### src/rtl/nes_operand_ctrl_if.sv
// Button-frame inputs and operand/display outputs between the controller
// reader, the operand editor and the add/sub datapath.
interface nes_operand_ctrl_if #(
    parameter int WIDTH = 4
);
    logic             frame_valid;
    logic             up;
    logic             down;
    logic             left;
    logic             right;
    logic             select;
    logic             a_but;
    logic             b_but;
    logic [WIDTH-1:0] op_a;
    logic [WIDTH-1:0] op_b;
    logic             cin;
    logic             sub_sel;
    logic             edit_b;
    logic             result_valid;

    modport master (
        output frame_valid, up, down, left, right, select, a_but, b_but,
        input  op_a, op_b, cin, sub_sel, edit_b, result_valid
    );

    modport slave (
        input  frame_valid, up, down, left, right, select, a_but, b_but,
        output op_a, op_b, cin, sub_sel, edit_b, result_valid
    );
endinterface

### src/rtl/nes_operand_ctrl.sv
// Operand editor for the NES add/sub demo: edge-detects per-frame buttons and
// dials in A/B, add/sub mode and result display. NES_OPERAND_AUTOREPEAT_EN adds held-direction repeat.
//
// state  | meaning
// EDIT_A | up/down adjust operand A, right moves to B, A button shows result
// EDIT_B | up/down adjust operand B, left moves to A, A button shows result
// RESULT | operands frozen, B button returns to EDIT_A
module nes_operand_ctrl #(
    parameter int WIDTH       = 4,
    parameter int HOLD_FRAMES = 30,
    parameter int RPT_FRAMES  = 6
) (
    input logic                clk,
    input logic                reset_n,
    nes_operand_ctrl_if.slave  bus
);
    typedef enum logic [1:0] {
        EDIT_A = 2'd0,
        EDIT_B = 2'd1,
        RESULT = 2'd2
    } state_t;

    localparam int P_UP  = 6;
    localparam int P_DN  = 5;
    localparam int P_LT  = 4;
    localparam int P_RT  = 3;
    localparam int P_SEL = 2;
    localparam int P_A   = 1;
    localparam int P_B   = 0;

    if (HOLD_FRAMES < 1 || RPT_FRAMES < 1) begin : g_bad_cfg
        $error("nes_operand_ctrl: HOLD_FRAMES and RPT_FRAMES must be at least 1");
    end

    state_t           state_q, state_d;
    logic [WIDTH-1:0] a_q, a_d, b_q, b_d;
    logic             sub_q, sub_d;
    logic [6:0]       prev_q;
    logic [6:0]       btn;
    logic [6:0]       press;
    logic             inc, dec;
    logic             rpt_up, rpt_dn;

    assign btn   = {bus.up, bus.down, bus.left, bus.right, bus.select, bus.a_but, bus.b_but};
    assign press = btn & ~prev_q;

    always_ff @(posedge clk or negedge reset_n) begin
        if (!reset_n) begin
            state_q <= EDIT_A;
            a_q     <= '0;
            b_q     <= '0;
            sub_q   <= 1'b0;
            prev_q  <= '0;
        end else if (bus.frame_valid) begin
            state_q <= state_d;
            a_q     <= a_d;
            b_q     <= b_d;
            sub_q   <= sub_d;
            prev_q  <= btn;
        end
    end

    // Operand step uses the state before any move decided in the same frame.
    always_comb begin
        state_d = state_q;
        a_d     = a_q;
        b_d     = b_q;
        sub_d   = sub_q;
        inc     = 1'b0;
        dec     = 1'b0;
        if (bus.frame_valid) begin
            if (press[P_SEL]) sub_d = ~sub_q;
            unique case (state_q)
                EDIT_A, EDIT_B: begin
                    if (press[P_A]) begin
                        state_d = RESULT;
                    end else begin
                        inc = (press[P_UP] & ~press[P_DN]) | rpt_up;
                        dec = (press[P_DN] & ~press[P_UP]) | rpt_dn;
                        if (state_q == EDIT_A) begin
                            if (inc)      a_d = a_q + 1'b1;
                            else if (dec) a_d = a_q - 1'b1;
                            if (press[P_RT] && !press[P_LT]) state_d = EDIT_B;
                        end else begin
                            if (inc)      b_d = b_q + 1'b1;
                            else if (dec) b_d = b_q - 1'b1;
                            if (press[P_LT] && !press[P_RT]) state_d = EDIT_A;
                        end
                    end
                end
                RESULT: begin
                    if (press[P_B]) state_d = EDIT_A;
                end
                default: state_d = EDIT_A;
            endcase
        end
    end

`ifdef NES_OPERAND_AUTOREPEAT_EN
    localparam int TW = $clog2(((HOLD_FRAMES > RPT_FRAMES) ? HOLD_FRAMES : RPT_FRAMES) + 1);

    logic [TW-1:0] tmr_q;
    logic          arm_q;
    logic          held_up, held_dn, start, stay;

    assign held_up = btn[P_UP] & prev_q[P_UP] & ~btn[P_DN];
    assign held_dn = btn[P_DN] & prev_q[P_DN] & ~btn[P_UP];
    assign start   = (press[P_UP] & ~btn[P_DN]) | (press[P_DN] & ~btn[P_UP]);
    assign stay    = (state_q != RESULT) && (state_d == state_q);

    // Down-counter loaded on the press; terminal count emits one repeat step.
    always_ff @(posedge clk or negedge reset_n) begin
        if (!reset_n) begin
            tmr_q <= '0;
            arm_q <= 1'b0;
        end else if (bus.frame_valid) begin
            if (!stay) begin
                tmr_q <= '0;
                arm_q <= 1'b0;
            end else if (start) begin
                tmr_q <= TW'(HOLD_FRAMES - 1);
                arm_q <= 1'b1;
            end else if (arm_q && (held_up || held_dn)) begin
                if (tmr_q == '0) tmr_q <= TW'(RPT_FRAMES - 1);
                else             tmr_q <= tmr_q - 1'b1;
            end else begin
                tmr_q <= '0;
                arm_q <= 1'b0;
            end
        end
    end

    assign rpt_up = arm_q && held_up && (tmr_q == '0) && (state_q != RESULT);
    assign rpt_dn = arm_q && held_dn && (tmr_q == '0) && (state_q != RESULT);
`else
    assign rpt_up = 1'b0;
    assign rpt_dn = 1'b0;
`endif

    assign bus.op_a         = a_q;
    assign bus.op_b         = b_q;
    assign bus.sub_sel      = sub_q;
    assign bus.cin          = sub_q;
    assign bus.edit_b       = (state_q == EDIT_B);
    assign bus.result_valid = (state_q == RESULT);
endmodule

### src/flat_wrapper.sv
// flat-port wrapper written by rule: the top's interface ports become plain ports
module nes_operand_ctrl_flat 
#(
    parameter int WIDTH       = 4,
    parameter int HOLD_FRAMES = 30,
    parameter int RPT_FRAMES  = 6
)
  (clk, reset_n, bus_frame_valid, bus_up, bus_down, bus_left, bus_right, bus_select, bus_a_but, bus_b_but, bus_op_a, bus_op_b, bus_cin, bus_sub_sel, bus_edit_b, bus_result_valid);
  nes_operand_ctrl_if #(.WIDTH(WIDTH)) bus_i ();
  input logic clk;
  input logic reset_n;
  input wire logic [$bits(bus_i.frame_valid)-1:0] bus_frame_valid;
  input wire logic [$bits(bus_i.up)-1:0] bus_up;
  input wire logic [$bits(bus_i.down)-1:0] bus_down;
  input wire logic [$bits(bus_i.left)-1:0] bus_left;
  input wire logic [$bits(bus_i.right)-1:0] bus_right;
  input wire logic [$bits(bus_i.select)-1:0] bus_select;
  input wire logic [$bits(bus_i.a_but)-1:0] bus_a_but;
  input wire logic [$bits(bus_i.b_but)-1:0] bus_b_but;
  output wire logic [$bits(bus_i.op_a)-1:0] bus_op_a;
  output wire logic [$bits(bus_i.op_b)-1:0] bus_op_b;
  output wire logic [$bits(bus_i.cin)-1:0] bus_cin;
  output wire logic [$bits(bus_i.sub_sel)-1:0] bus_sub_sel;
  output wire logic [$bits(bus_i.edit_b)-1:0] bus_edit_b;
  output wire logic [$bits(bus_i.result_valid)-1:0] bus_result_valid;
  assign bus_i.frame_valid = bus_frame_valid;
  assign bus_i.up = bus_up;
  assign bus_i.down = bus_down;
  assign bus_i.left = bus_left;
  assign bus_i.right = bus_right;
  assign bus_i.select = bus_select;
  assign bus_i.a_but = bus_a_but;
  assign bus_i.b_but = bus_b_but;
  assign bus_op_a = bus_i.op_a;
  assign bus_op_b = bus_i.op_b;
  assign bus_cin = bus_i.cin;
  assign bus_sub_sel = bus_i.sub_sel;
  assign bus_edit_b = bus_i.edit_b;
  assign bus_result_valid = bus_i.result_valid;
  nes_operand_ctrl #(.WIDTH(WIDTH), .HOLD_FRAMES(HOLD_FRAMES), .RPT_FRAMES(RPT_FRAMES)) u_core (.clk(clk), .reset_n(reset_n), .bus(bus_i));
endmodule
### config.mk
export PLATFORM = asap7
export DESIGN_NAME = nes_operand_ctrl_flat
export DESIGN_NICKNAME = d
export VERILOG_FILES = /design/src/rtl/nes_operand_ctrl_if.sv /design/src/rtl/nes_operand_ctrl.sv /design/src/flat_wrapper.sv
export SDC_FILE = /design/constraint.sdc
export NUM_CORES = 1
export LEC_CHECK = 0
export ABC_AREA = 1
export ABC_CLOCK_PERIOD_IN_PS = 618
export BUFFER_PORTS_ARGS = -buffer_cell BUFx2_ASAP7_75t_R
export CAP_MARGIN = 20
export CORE_MARGIN = 3
export CORE_UTILIZATION = 34
export CORNER = WC
export DETAILED_ROUTE_END_ITERATION = 7
export PLACE_DENSITY = 0.63
export SLEW_MARGIN = 30
export SYNTH_ARGS = -nofsm -noshare
export SYNTH_HDL_FRONTEND = slang
export SYNTH_SLANG_ARGS = --single-unit
### constraint.sdc
# times in ps, capacitances in fF
create_clock -name clk -period 618 [get_ports clk]
set_input_delay 154.5 -clock clk [delete_from_list [all_inputs] [get_ports clk]]
set_output_delay 154.5 -clock clk [all_outputs]
set_load 2 [all_outputs]
# --- Word-level counts from Yosys, hierarchy flattened ---
# Cells that the tools add are included.
word_totals:
  inputBits: 10
  reg_bits: 18
  wordCells: 44
  output_inout_bits: 12
op_classes:
  n_eq_ne: 5
  reduce_logical: 11
  add_sub_neg: 4
  n_mux: 10
  n_bitwise: 9
ops:
  columns: ["cell", "count"]
  rows:
  - ["4-bit two-way mux", 4]
  - ["2-bit two-way mux", 5]
  - ["5-bit AND reduction", 2]
  - ["4-bit by 1-bit adder with 4-bit output (second input constant)", 2]
  - ["4-bit by 1-bit subtractor with 4-bit output (second input constant)", 2]
  - ["7-bit bitwise AND", 1]
  - ["7-bit inverter", 1]
  - ["1-bit inverter", 5]
  - ["4-bit by 1-bit != test with 1-bit output (second input constant)", 1]
  - ["4-bit by 3-bit != test with 1-bit output (second input constant)", 1]
  - ["2-bit case mux with 2 select lines", 1]
  - ["4-bit AND reduction", 1]
  - ["1-bit bitwise AND", 2]
  - ["2-bit by 1-bit equality test with 1-bit output (second input constant)", 1]
  - ["2-bit equality test (second input constant)", 1]
  - ["1-bit logical AND", 2]
  - ["1-bit logical NOT", 2]
  - ["2-bit logical NOT", 1]
  - ["2-bit by 1-bit != test with 1-bit output (second input constant)", 1]
  - ["2-bit AND reduction", 1]
  - ["2-bit nonzero test", 1]
  - ["2-bit OR reduction", 1]

# --- Depth between registers and ports, before layout ---
# Gate-level depths: netlist of the first run.
logic_depth:
  word_depth: 8
  depth_mapped: 8
  mapped_depth_nobuf: 8

# --- Worst setup path before layout of the first run ---
# No wires, ideal clock.
synth_path:
  path_type: "in2reg"
  startpoint: "in bus_up"
  endpoint: "reg u_core.a_q[2] (netlist: u_core.bus.op_a[2])"
  path_buffers: 0
  cell_stages: 8
  arrival_time_ps: 360.6
  path_slack_ps: 221.0
  setup_time_ps: 36.5
  required_time_ps: 581.5
  path_cell_list: "NAND2x2 > INVx4 > NAND2x2 > FAx1 > INVx1 > AOI21x1 > OAI21x1 > NAND2x1"
synth_between:
  elab_chain_len: 5
  elab_cells_between_ends: 7
  classes_between: "1 x mux; 4 x bitwise; 2 x reduce/logical"
synth_rtl:
  columns: ["element", "line_no", "source"]
  rows:
  - ["start, declared", "flat_wrapper.sv:13", "input wire logic [$bits(bus_i.up)-1:0] bus_up;"]
  - ["7-bit bitwise AND (*)", "nes_operand_ctrl.sv:45", "assign press = btn & ~prev_q;"]
  - ["1-bit inverter", "nes_operand_ctrl.sv:79", "dec = (press[P_DN] & ~press[P_UP]) | rpt_dn;"]
  - ["1-bit bitwise AND", "nes_operand_ctrl.sv:79", null]
  - ["2-bit nonzero test (no source line)", null, null]
  - ["5-bit AND reduction (no source line)", null, null]
  - ["end signal, assigned", "nes_operand_ctrl.sv:50", "a_q <= '0;"]
  - ["end signal, assigned", "nes_operand_ctrl.sv:56", "a_q <= a_d;"]
  - ["end, declared", "nes_operand_ctrl.sv:36", "logic [WIDTH-1:0] a_q, a_d, b_q, b_d;"]
# Every way passes the cells marked *; elsewhere a longest branch is shown, timed or not.
# A chain may end at the register's enable or synchronous reset.

# --- Final worst setup path of the first run ---
layout_path:
  startpoint: "reg u_core.state_q[0]"
  endpoint: "out bus_result_valid"
layout_between:
  elab_chain_len: 1
layout_rtl:
  columns: ["element", "line_no", "source"]
  rows:
  - ["start, declared", "nes_operand_ctrl.sv:35", "state_t state_q, state_d;"]
  - ["start signal, assigned", "nes_operand_ctrl.sv:55", "state_q <= state_d;"]
  - ["2-bit equality test", "nes_operand_ctrl.sv:145", "assign bus.result_valid = (state_q == RESULT);"]
  - ["end, declared", "flat_wrapper.sv:25", "output wire logic [$bits(bus_i.result_valid)-1:0] bus_result_valid;"]
# Every way passes these cells.

==> metrics.cfg, run 1 <==
[timing]
hold_viol_final = 0
slew_headroom_pct = 55.6
holdWs_ps = 91.6
period_share_pct = 76.7
fin_skew_ps = 5.40
fin_tns_setup_ps = 0
layout_setup_ws_ps = 144
worst_pin_slew_ps = 142
rsz0062_at_grt = no
final.min_clock_period_ps = 474
setup_viol = 0
timing.fmax_mhz = 2110
slew_viol_final = 0

[routing]
drtPass1Iterations = 4
viasPerCell = 5.21
wl_per_cell_um = 1.57
vias = 1157
wl_um = 349
final_antenna_net_count = 0
drc_errors = 0
drtIter0Drc = 35

[finish]
synthToLayoutAreaGrowth_pct = 20.7
drive_above_1_share_pct = 30.6
finalNetCount = 183
diodes = 0
stdcell_count = 222

[cts]
cts_resized = 0
clockBufferDepth = 2
clk_pin_slew_worst_paths_ps = 52
cts_hold_buf = 0
cts_tree = done
cts_buffers = 3
ctsHtreeMaxLevel = 1
cts_root_buffer = BUFx2
cts_sinks = 18
clock_latency_ps = 68
postCtsSetupRepairBufs = 0

[global_route]
grt_pass1_wl_um = 572
grt_usage_pct = 2.43
grt_max_degree = 19
overflow = 0
grt_pass1_vias = 1176

[synth]
synth.top_cell.area_share_pct = 35.8
synth_seq_cells = 18
synth_area_per_cell_um2 = 0.146
synth_top_area_cell = DFFASRHQNx1
synth_cell_types = 24
syn_area_um2 = 19.1
synth_fa_ha_area_share_pct = 2.14
synth_compound_area_share_pct = 13.1
ys_seq_area_share_pct = 35.8
synth_comb_area_leader = simple AND/OR/NAND/NOR gates
ys_warn_count = 1
netlist_instances = 131
synth_area_leaders = DFFASRHQNx1 36%, NOR3x1 6.7%, NAND2x1 6.4%, NOR2x1 6.0%, NAND3x1 5.9%
synthSimpleGateAreaFrac_pct = 37.4
synthXorXnorAreaFrac_pct = 4.20

[place]
dp_worst_setup_slack_ps = 172
routabilityCongestion = 0.527
post-dp-hpwl_um = 298
post-place-cells = 218
port_buffers = 21

[setup_path]
cp_max_fo = 4
critical_path_class = reg -> out
start_kind = flop
path_buf_inv = 2
path_cells = INVx1 -> NOR2x1 -> BUFx2
cpPeakStageDelay_ps = 136
cp_slowest_cell = DFFASRHQNx1
required_ps = 464
endpoint_kind = output pin
critPathArrivalTime_ps = 320
cp_top_family = flip-flops

[power]
peakVddDrop_uv = 1260
p_per_area_nw_per_um2 = 6630
total_power_uw = 153
p_leak_nw = 178

[run_status]
status = finished, final reports clean

[worst_hold_path]
hold_class = in -> async

[floorplanning]
num_rows = 26
dieArea_um2 = 182
dieHeight_um = 13.5
io_pins = 22
core_um2 = 52.3
die_w_um = 13.5
initial_core_util_pct = 36.5

[run]
cap_viol_max_count = 0

cell families after synthesis:
logic type / count (synthesis)
other cells: 1
buf+inv: 25
fa+ha+maj: 2
xor+xnor: 5
simple gates: 57
compound gates: 23
flops: 18
routing by layer:
layer  wire [um]  track usage, %  vias up  part of all wire [%]
M7             0               0        -                     0
M6             0               0        0                     0
M5            10           0.466        0                   2.9
M4            49            2.25       11                    14
M3           160            4.54       46                    46
M2           129            4.69      637                    37
M1             -               -      463                     -
report_power, final:
group	switching [mW]	internal [mW]	leakage, nW
combinational	0.0529	0.0340	129
clock	0.00889	0.00816	6.13
sequential	0.0108	0.0377	42.4
total	0.0726	0.0799	178
cells in the mapped netlist:
master       count
INVx4            1
INVx2            6
BUFx2            2
NAND3x2          2
NOR2x1          13
TIEHIx1          1
INVx1           14
AOI211x1         1
INVx3            1
NOR2x2           6
OAI21x1          6
DFFASRHQNx1     18
BUFx3            1
NOR3x1           8
AND3x1           1
AO21x1           8
XOR2x2           4
XNOR2x2          1
NAND2x1         14
NAND3x1          7
FAx1             2
NAND2x2          5
AOI21x1          8
OR2x2            1
worst register-to-register path, stage delays in order, from the launching register on:
cell and delay [ps]:
DFFASRHQNx1 136, INVx1 42, AOI211x1 47, NAND3x2 71, NOR3x1 42, NOR2x2 19
cell type report:
cell class | count | area [um^2]
clock buffers | 4 | 0.394
fillers | 271 | 29.3
inverters | 22 | 1.12
multi-input cells | 87 | 10.8
flip-flops and latches | 18 | 6.82
well taps | 52 | 1.52
tie cells | 18 | 0.787
repair buffers | 21 | 1.53
cells in the final DEF (no fill, tap or decap), drive strengths merged:
| master | count |
|---|---|
| XOR2 | 4 |
| TIEHI | 18 |
| AOI211 | 1 |
| NAND2 | 19 |
| OR2 | 1 |
| NOR2 | 19 |
| NOR3 | 8 |
| XNOR2 | 1 |
| NAND3 | 9 |
| FA | 2 |
| DFFASRHQN | 18 |
| AOI21 | 8 |
| BUF | 25 |
| AO21 | 8 |
| AND3 | 1 |
| OAI21 | 6 |
| INV | 22 |
flip-flops by register name, indices dropped and copies added (netlist names):
name and flops:
u_core.prev_q 7, u_core.bus.op_a 4, u_core.bus.op_b 4, u_core.state_q 2, u_core.bus.cin 1
final timing paths:
check / depth (start not counted) / from / slack [ps] / to
min in group clk: 2 / bus_select / 110 / u_core.prev_q[2]$_DFFE_PN0P_
worst min-delay path: 1 / reset_n / 92 / u_core.prev_q[2]$_DFFE_PN0P_
max in group asynchronous: 1 / reset_n / 492 / u_core.bus.op_a[1]$_DFFE_PN0P_
worst min register to register: 1 / u_core.state_q[0]$_DFFE_PN0P_ / 112 / u_core.state_q[0]$_DFFE_PN0P_
worst max-delay path: 3 / u_core.state_q[0]$_DFFE_PN0P_ / 144 / bus_result_valid
worst max register to register: 5 / u_core.state_q[0]$_DFFE_PN0P_ / 239 / u_core.bus.op_a[3]$_DFFE_PN0P_
per-stage QoR:
step	util, %	cell area [um^2]
2_1_floorplan	-	19.8
5_1_grt	44.0	23.0
6_report	44.0	23.0
3_3_place_gp	43.3	22.6
3_5_place_dp	43.3	22.6
4_1_cts	44.0	23.0
Note: power is estimated with default switching activity, not from simulation.
==> inputs of run 2 (changes only) <==
--- a/config.mk
+++ b/config.mk
@@ -6,7 +6,7 @@
 export NUM_CORES = 1
 export LEC_CHECK = 0
 export ABC_AREA = 1
-export ABC_CLOCK_PERIOD_IN_PS = 618
+export ABC_CLOCK_PERIOD_IN_PS = 460
 export BUFFER_PORTS_ARGS = -buffer_cell BUFx2_ASAP7_75t_R
 export CAP_MARGIN = 20
 export CORE_MARGIN = 3
==> constraint.sdc (replaced) <==
# times in ps, capacitances in fF
create_clock -name clk -period 460 [get_ports clk]
set_input_delay 115 -clock clk [delete_from_list [all_inputs] [get_ports clk]]
set_output_delay 115 -clock clk [all_outputs]
set_load 2 [all_outputs]
==> metrics.cfg, run 2 (synthesized netlist as in run 1, its figures left out) <==
[worst_hold_path]
hold_class = in -> async

[finish]
drive_above_1_share_pct = 31.4  ; +0.81 points
largest_reg_flops = 7  ; unchanged
layout_commonest_cell = BUFx2
finalNetCount = 185  ; +1.1%
fin_area_um2 = 23.2  ; +0.63%
layout_common_cells = 26 x BUFx2, 18 x DFFASRHQNx1, 18 x TIEHIx1
num-fill-cells = 277  ; +2.2%
synthToLayoutAreaGrowth_pct = 21.5
diodes = 0  ; unchanged
top_register = u_core.prev_q

[timing]
slew_viol_final = 0  ; unchanged
worst_pin_slew_ps = 126  ; -15.7 ps
timing.fmax_mhz = 2400
final.min_clock_period_ps = 416
fin_skew_ps = 9.48  ; +4.07 ps
rsz0062_at_grt = no
setup_viol = 0  ; unchanged
slew_headroom_pct = 60.5  ; +4.9 points
hold_viol_final = 0  ; unchanged
period_share_pct = 90.5
fin_tns_setup_ps = 0  ; unchanged

[place]
routabilityCongestion = 0.520  ; -1.3%
post-dp-hpwl_um = 302  ; +1.3%
port_buffers = 21  ; unchanged
post_dp_cell_area_um2 = 22.8  ; +0.64%

[run]
cap_viol_max_count = 0  ; unchanged

[setup_path]
required_ps = 345  ; -119 ps
regToRegSetupSlack_ps = 79  ; -160 ps
critPathArrivalTime_ps = 301  ; -19 ps
cp_max_fo = 4  ; unchanged
path_cells = INVx3 -> NOR2x2 -> BUFx2
critical_path_class = reg -> out
r2r-end = u_core.bus.op_a[3]$_DFFE_PN0P_
cp_slowest_cell = DFFASRHQNx1
rr_worst_depth = 5  ; unchanged
timing.rr.start = u_core.prev_q[6]$_DFFE_PN0P_
cpPeakStageDelay_ps = 129  ; -7 ps
start_kind = flop
endpoint_kind = output pin

[cts]
cts_resized = 0  ; unchanged
postCtsSetupRepairBufs = 0  ; unchanged
cts_hold_buf = 0  ; unchanged
clk_pin_slew_worst_paths_ps = 56  ; +4 ps
ctsHtreeMaxLevel = 1  ; unchanged
cts_buffers = 3  ; unchanged
clock_latency_ps = 70  ; +2 ps
cts_root_buffer = BUFx2
cts_sinks = 18  ; unchanged
cts_tree = done
clockBufferDepth = 2  ; unchanged

[power]
p_sw_uw = 97.6  ; +34%
p_per_area_nw_per_um2 = 8890  ; +34%
p_comb_share_pct = 58.1  ; +1.1 points
peakVddDrop_uv = 1420  ; +13%
swShare_pct = 47.4  ; -0.17 points
seqPwrFrac_pct = 30.8  ; -1.0 points
clockPowerShare_pct = 11.1  ; about the same
p_leak_nw = 180  ; +1.0%
total_power_uw = 206  ; +35%
intPower_uw = 108  ; +35%

[floorplanning]
die_w_um = 13.5  ; unchanged
io_pins = 22  ; unchanged
core_um2 = 52.3  ; unchanged
initial_core_util_pct = 36.5  ; unchanged
dieHeight_um = 13.5  ; unchanged
num_rows = 26  ; unchanged
dieArea_um2 = 182  ; unchanged

[routing]
dr.max_layer_used = M5
m2_length_um = 123  ; -4.7%
drtPass1Iterations = 3  ; -1
wl_um = 348  ; -0.29%
wl_m4_um = 52  ; +6.1%
viasPerCell = 5.30  ; +1.7%
wl_m3_um = 163  ; +1.9%
drtIter0Drc = 26  ; -26%
vias = 1187  ; +2.6%
final_antenna_net_count = 0  ; unchanged
wl_per_cell_um = 1.55  ; -1.2%
drc_errors = 0  ; unchanged

[global_route]
overflow = 0  ; unchanged
grt_max_degree = 19  ; unchanged
grt_usage_pct = 2.53  ; +0.098 points
grt_pass1_wl_um = 594  ; +3.8%
grt_pass1_vias = 1208  ; +2.7%

[run_status]
status = finished, final reports clean

==> run 2: through the flow <==
step | hold WS (ps) | worst slack [ps] | instances | utilization (%)
2_1_floorplan | 86.8 | 102 | 148 | -
3_3_place_gp | 111 | 57.8 | 220 | 43.5
3_5_place_dp | 116 | 52.2 | 220 | 43.5
4_1_cts | 50.6 | 41.3 | 224 | 44.3
5_1_grt | 49.6 | 28.6 | 224 | 44.3
6_report | 50.8 | 43.7 | 224 | 44.3
==> run 2: critical path: cells and delay by family (launching register included) <==
family                 cells  cell delay, ps
buffers and inverters      2              73
flip-flops                 1             129
AND/OR/NAND/NOR            1              27
==> run 2: cell type report <==
type | count | area (um^2) | area share, %
clock buffers | 4 | 0.394 | 1.70
inverters | 22 | 1.12 | 4.85
multi-input cells | 87 | 10.8 | 46.8
tie cells | 18 | 0.787 | 3.40
flip-flops and latches | 18 | 6.82 | 29.5
well taps | 52 | 1.52 | 6.55
repair buffers | 23 | 1.68 | 7.24
==> run 2: worst max path at each step <==
stage                                                end                     startpoint  slack, ps
after global routing                          bus_edit_b  u_core.state_q[1]$_DFFE_PN0P_         29
after floorplan           u_core.bus.op_a[2]$_DFFE_PN0P_                         bus_up        102
after detailed placement  u_core.bus.op_a[2]$_DFFE_PN0P_                         bus_up         52
final                                         bus_edit_b  u_core.state_q[1]$_DFFE_PN0P_         44
after global placement    u_core.bus.op_a[2]$_DFFE_PN0P_                         bus_up         58
after CTS                                     bus_edit_b  u_core.state_q[1]$_DFFE_PN0P_         41
==> run 2: power groups by stage <==
| stage | sequential, mW | combinational, mW | clock, mW |
|---|---|---|---|
| 2_1_floorplan | 0.0644 | 0.0965 | 0 |
| 3_3_place_gp | 0.0644 | 0.121 | 0 |
| 3_5_place_dp | 0.0646 | 0.122 | 0 |
| 4_1_cts | 0.0636 | 0.122 | 0.0232 |
| 5_1_grt | 0.0645 | 0.129 | 0.0247 |
| 6_report | 0.0634 | 0.120 | 0.0228 |
==> run 2: layer usage <==
layer | up-vias | global-route usage (%)
M7 | - | 0
M6 | 0 | 0
M5 | 0 | 0.533
M4 | 12 | 2.38
M3 | 41 | 4.76
M2 | 668 | 4.76
M1 | 466 | -
==> inputs of run 3 (changes only) <==
--- a/config.mk
+++ b/config.mk
@@ -9,9 +9,11 @@
 export ABC_CLOCK_PERIOD_IN_PS = 460
 export BUFFER_PORTS_ARGS = -buffer_cell BUFx2_ASAP7_75t_R
 export CAP_MARGIN = 20
+export CORE_ASPECT_RATIO = 1.25
 export CORE_MARGIN = 3
 export CORE_UTILIZATION = 34
 export CORNER = WC
+export CTS_CLUSTER_SIZE = 10
 export DETAILED_ROUTE_END_ITERATION = 7
 export PLACE_DENSITY = 0.63
 export SLEW_MARGIN = 30
==> metrics.cfg, run 3 (synthesized netlist as in run 1, its figures left out) <==
[finish]
layout_commonest_cell = BUFx2
fin_area_um2 = 23.3  ; +0.69%
layout_common_cells = 25 x BUFx2, 18 x DFFASRHQNx1, 18 x TIEHIx1
synthToLayoutAreaGrowth_pct = 22.3
top_register = u_core.prev_q
largest_reg_flops = 7  ; unchanged
drive_above_1_share_pct = 31.0  ; -0.40 points
finalNetCount = 184  ; -0.54%
diodes = 0  ; unchanged
num-fill-cells = 278  ; +0.36%

[floorplanning]
die_w_um = 12.7  ; -5.9%
core_um2 = 53.8  ; +2.8%
dieArea_um2 = 183  ; +0.31%
io_pins = 22  ; unchanged
dieHeight_um = 14.4  ; +6.6%
initial_core_util_pct = 35.4  ; -1.0 points
num_rows = 30  ; +15%

[power]
seqPwrFrac_pct = 31.6  ; +0.8 points
swShare_pct = 47.6  ; +0.17 points
p_leak_nw = 179  ; -0.51%
p_sw_uw = 97.5  ; about the same
clockPowerShare_pct = 11.1  ; about the same
p_per_area_nw_per_um2 = 8790  ; -1.1%
p_comb_share_pct = 57.3  ; -0.8 points
peakVddDrop_uv = 1290  ; -8.7%
intPower_uw = 107  ; -0.75%

[cts]
clock_latency_ps = 69  ; -2 ps
postCtsSetupRepairBufs = 0  ; unchanged
ctsHtreeMaxLevel = 1  ; unchanged
cts_tree = done
cts_sinks = 18  ; unchanged
clockBufferDepth = 2  ; unchanged
cts_root_buffer = BUFx2
cts_buffers = 3  ; unchanged
clk_pin_slew_worst_paths_ps = 53  ; -2 ps
cts_hold_buf = 0  ; unchanged
cts_resized = 0  ; unchanged

[timing]
hold_viol_final = 0  ; unchanged
period_share_pct = 93.5  ; +3.0 points
slew_headroom_pct = 61.0  ; +0.53 points
slew_viol_final = 0  ; unchanged
timing.fmax_mhz = 2320  ; -3.2%
final.min_clock_period_ps = 430  ; +13.9 ps
fin_tns_setup_ps = 0  ; unchanged
rsz0062_at_grt = no
worst_pin_slew_ps = 125  ; -1.70 ps
fin_skew_ps = 7.27  ; -2.21 ps
setup_viol = 0  ; unchanged

[routing]
vias = 1154  ; -2.8%
drtIter0Drc = 29  ; +12%
viasPerCell = 5.00  ; -5.7%
drc_errors = 0  ; unchanged
drtPass1Iterations = 2  ; -1
wl_per_cell_um = 1.48  ; -5.0%
final_antenna_net_count = 0  ; unchanged
wl_um = 341  ; -2.0%

[place]
routabilityCongestion = 0.509  ; -2.2%
port_buffers = 21  ; unchanged
post-dp-hpwl_um = 301  ; -0.17%
post_dp_cell_area_um2 = 22.9  ; +0.70%

[global_route]
grt_usage_pct = 2.47  ; -0.056 points
grt_pass1_vias = 1163  ; -3.7%
grt_max_degree = 19  ; unchanged
grt_pass1_wl_um = 588  ; -1.0%
overflow = 0  ; unchanged

[setup_path]
r2r-end = u_core.bus.op_b[2]$_DFFE_PN0P_
cp_max_fo = 4  ; unchanged
start_kind = flop
endpoint_kind = output pin
critical_path_class = reg -> out
regToRegSetupSlack_ps = 76  ; -3 ps
rr_worst_depth = 7  ; +2
required_ps = 345  ; about the same
timing.rr.start = u_core.prev_q[5]$_DFFE_PN0P_
critPathArrivalTime_ps = 315  ; +14 ps

[run_status]
status = finished, final reports clean

[run]
cap_viol_max_count = 0  ; unchanged

[worst_hold_path]
hold_class = in -> async

-- run 3: how the worst max path moves through the flow --
stage | startpoint | cells past startpoint | endpoint
2_1_floorplan | bus_up | 8 | u_core.bus.op_a[2]$_DFFE_PN0P_
3_5_place_dp | bus_up | 9 | u_core.bus.op_a[2]$_DFFE_PN0P_
4_1_cts | u_core.state_q[0]$_DFFE_PN0P_ | 3 | bus_result_valid
5_1_grt | u_core.state_q[0]$_DFFE_PN0P_ | 3 | bus_result_valid
3_3_place_gp | bus_up | 9 | u_core.bus.op_a[2]$_DFFE_PN0P_
6_report | u_core.state_q[0]$_DFFE_PN0P_ | 3 | bus_result_valid
-- run 3: layout make-up --
class	instances	area (um^2)	share of cell area, %
clock buffers	4	0.394	1.69
inverters	22	1.12	4.81
multi-input cells	87	10.8	46.5
flip-flops and latches	18	6.82	29.3
well taps	60	1.75	7.50
tie cells	18	0.787	3.38
repair buffers	22	1.60	6.87
-- run 3: per-layer routing --
| layer | wire, um | track usage, % | part of all wire [%] | vias up |
|---|---|---|---|---|
| M5 | 5 | 0.454 | 1.5 | 0 |
| M6 | 0 | 0 | 0 | 0 |
| M1 | - | - | - | 464 |
| M2 | 113 | 4.81 | 33 | 633 |
| M7 | 0 | 0 | 0 | - |
| M3 | 167 | 4.77 | 49 | 48 |
| M4 | 54 | 2.07 | 16 | 9 |
-- run 3: stage by stage --
stage	cells	worst slack, ps	utilization, %	hold slack, ps	power (mW)
3_5_place_dp	227	51.8	42.6	112	0.186
6_report	231	29.8	43.4	51.1	0.205
4_1_cts	231	25.3	43.4	53.3	0.209
3_3_place_gp	227	59.7	42.6	111	0.184
5_1_grt	231	13.3	43.4	51.7	0.217
2_1_floorplan	148	102	-	86.8	0.161
-- run 3: power groups by stage --
stage | Combinational, mW | Clock (mW) | Sequential (mW)
floorplan | 0.0965 | 0 | 0.0644
global placement | 0.118 | 0 | 0.0659
detailed placement | 0.120 | 0 | 0.0660
CTS | 0.120 | 0.0231 | 0.0650
global route | 0.126 | 0.0245 | 0.0661
finish | 0.118 | 0.0227 | 0.0648
-- run 3: critical path, cell delays in order (launching register included) --
cell and delay, ps:
DFFASRHQNx1 133, INVx1 41, NOR2x1 30, BUFx2 43
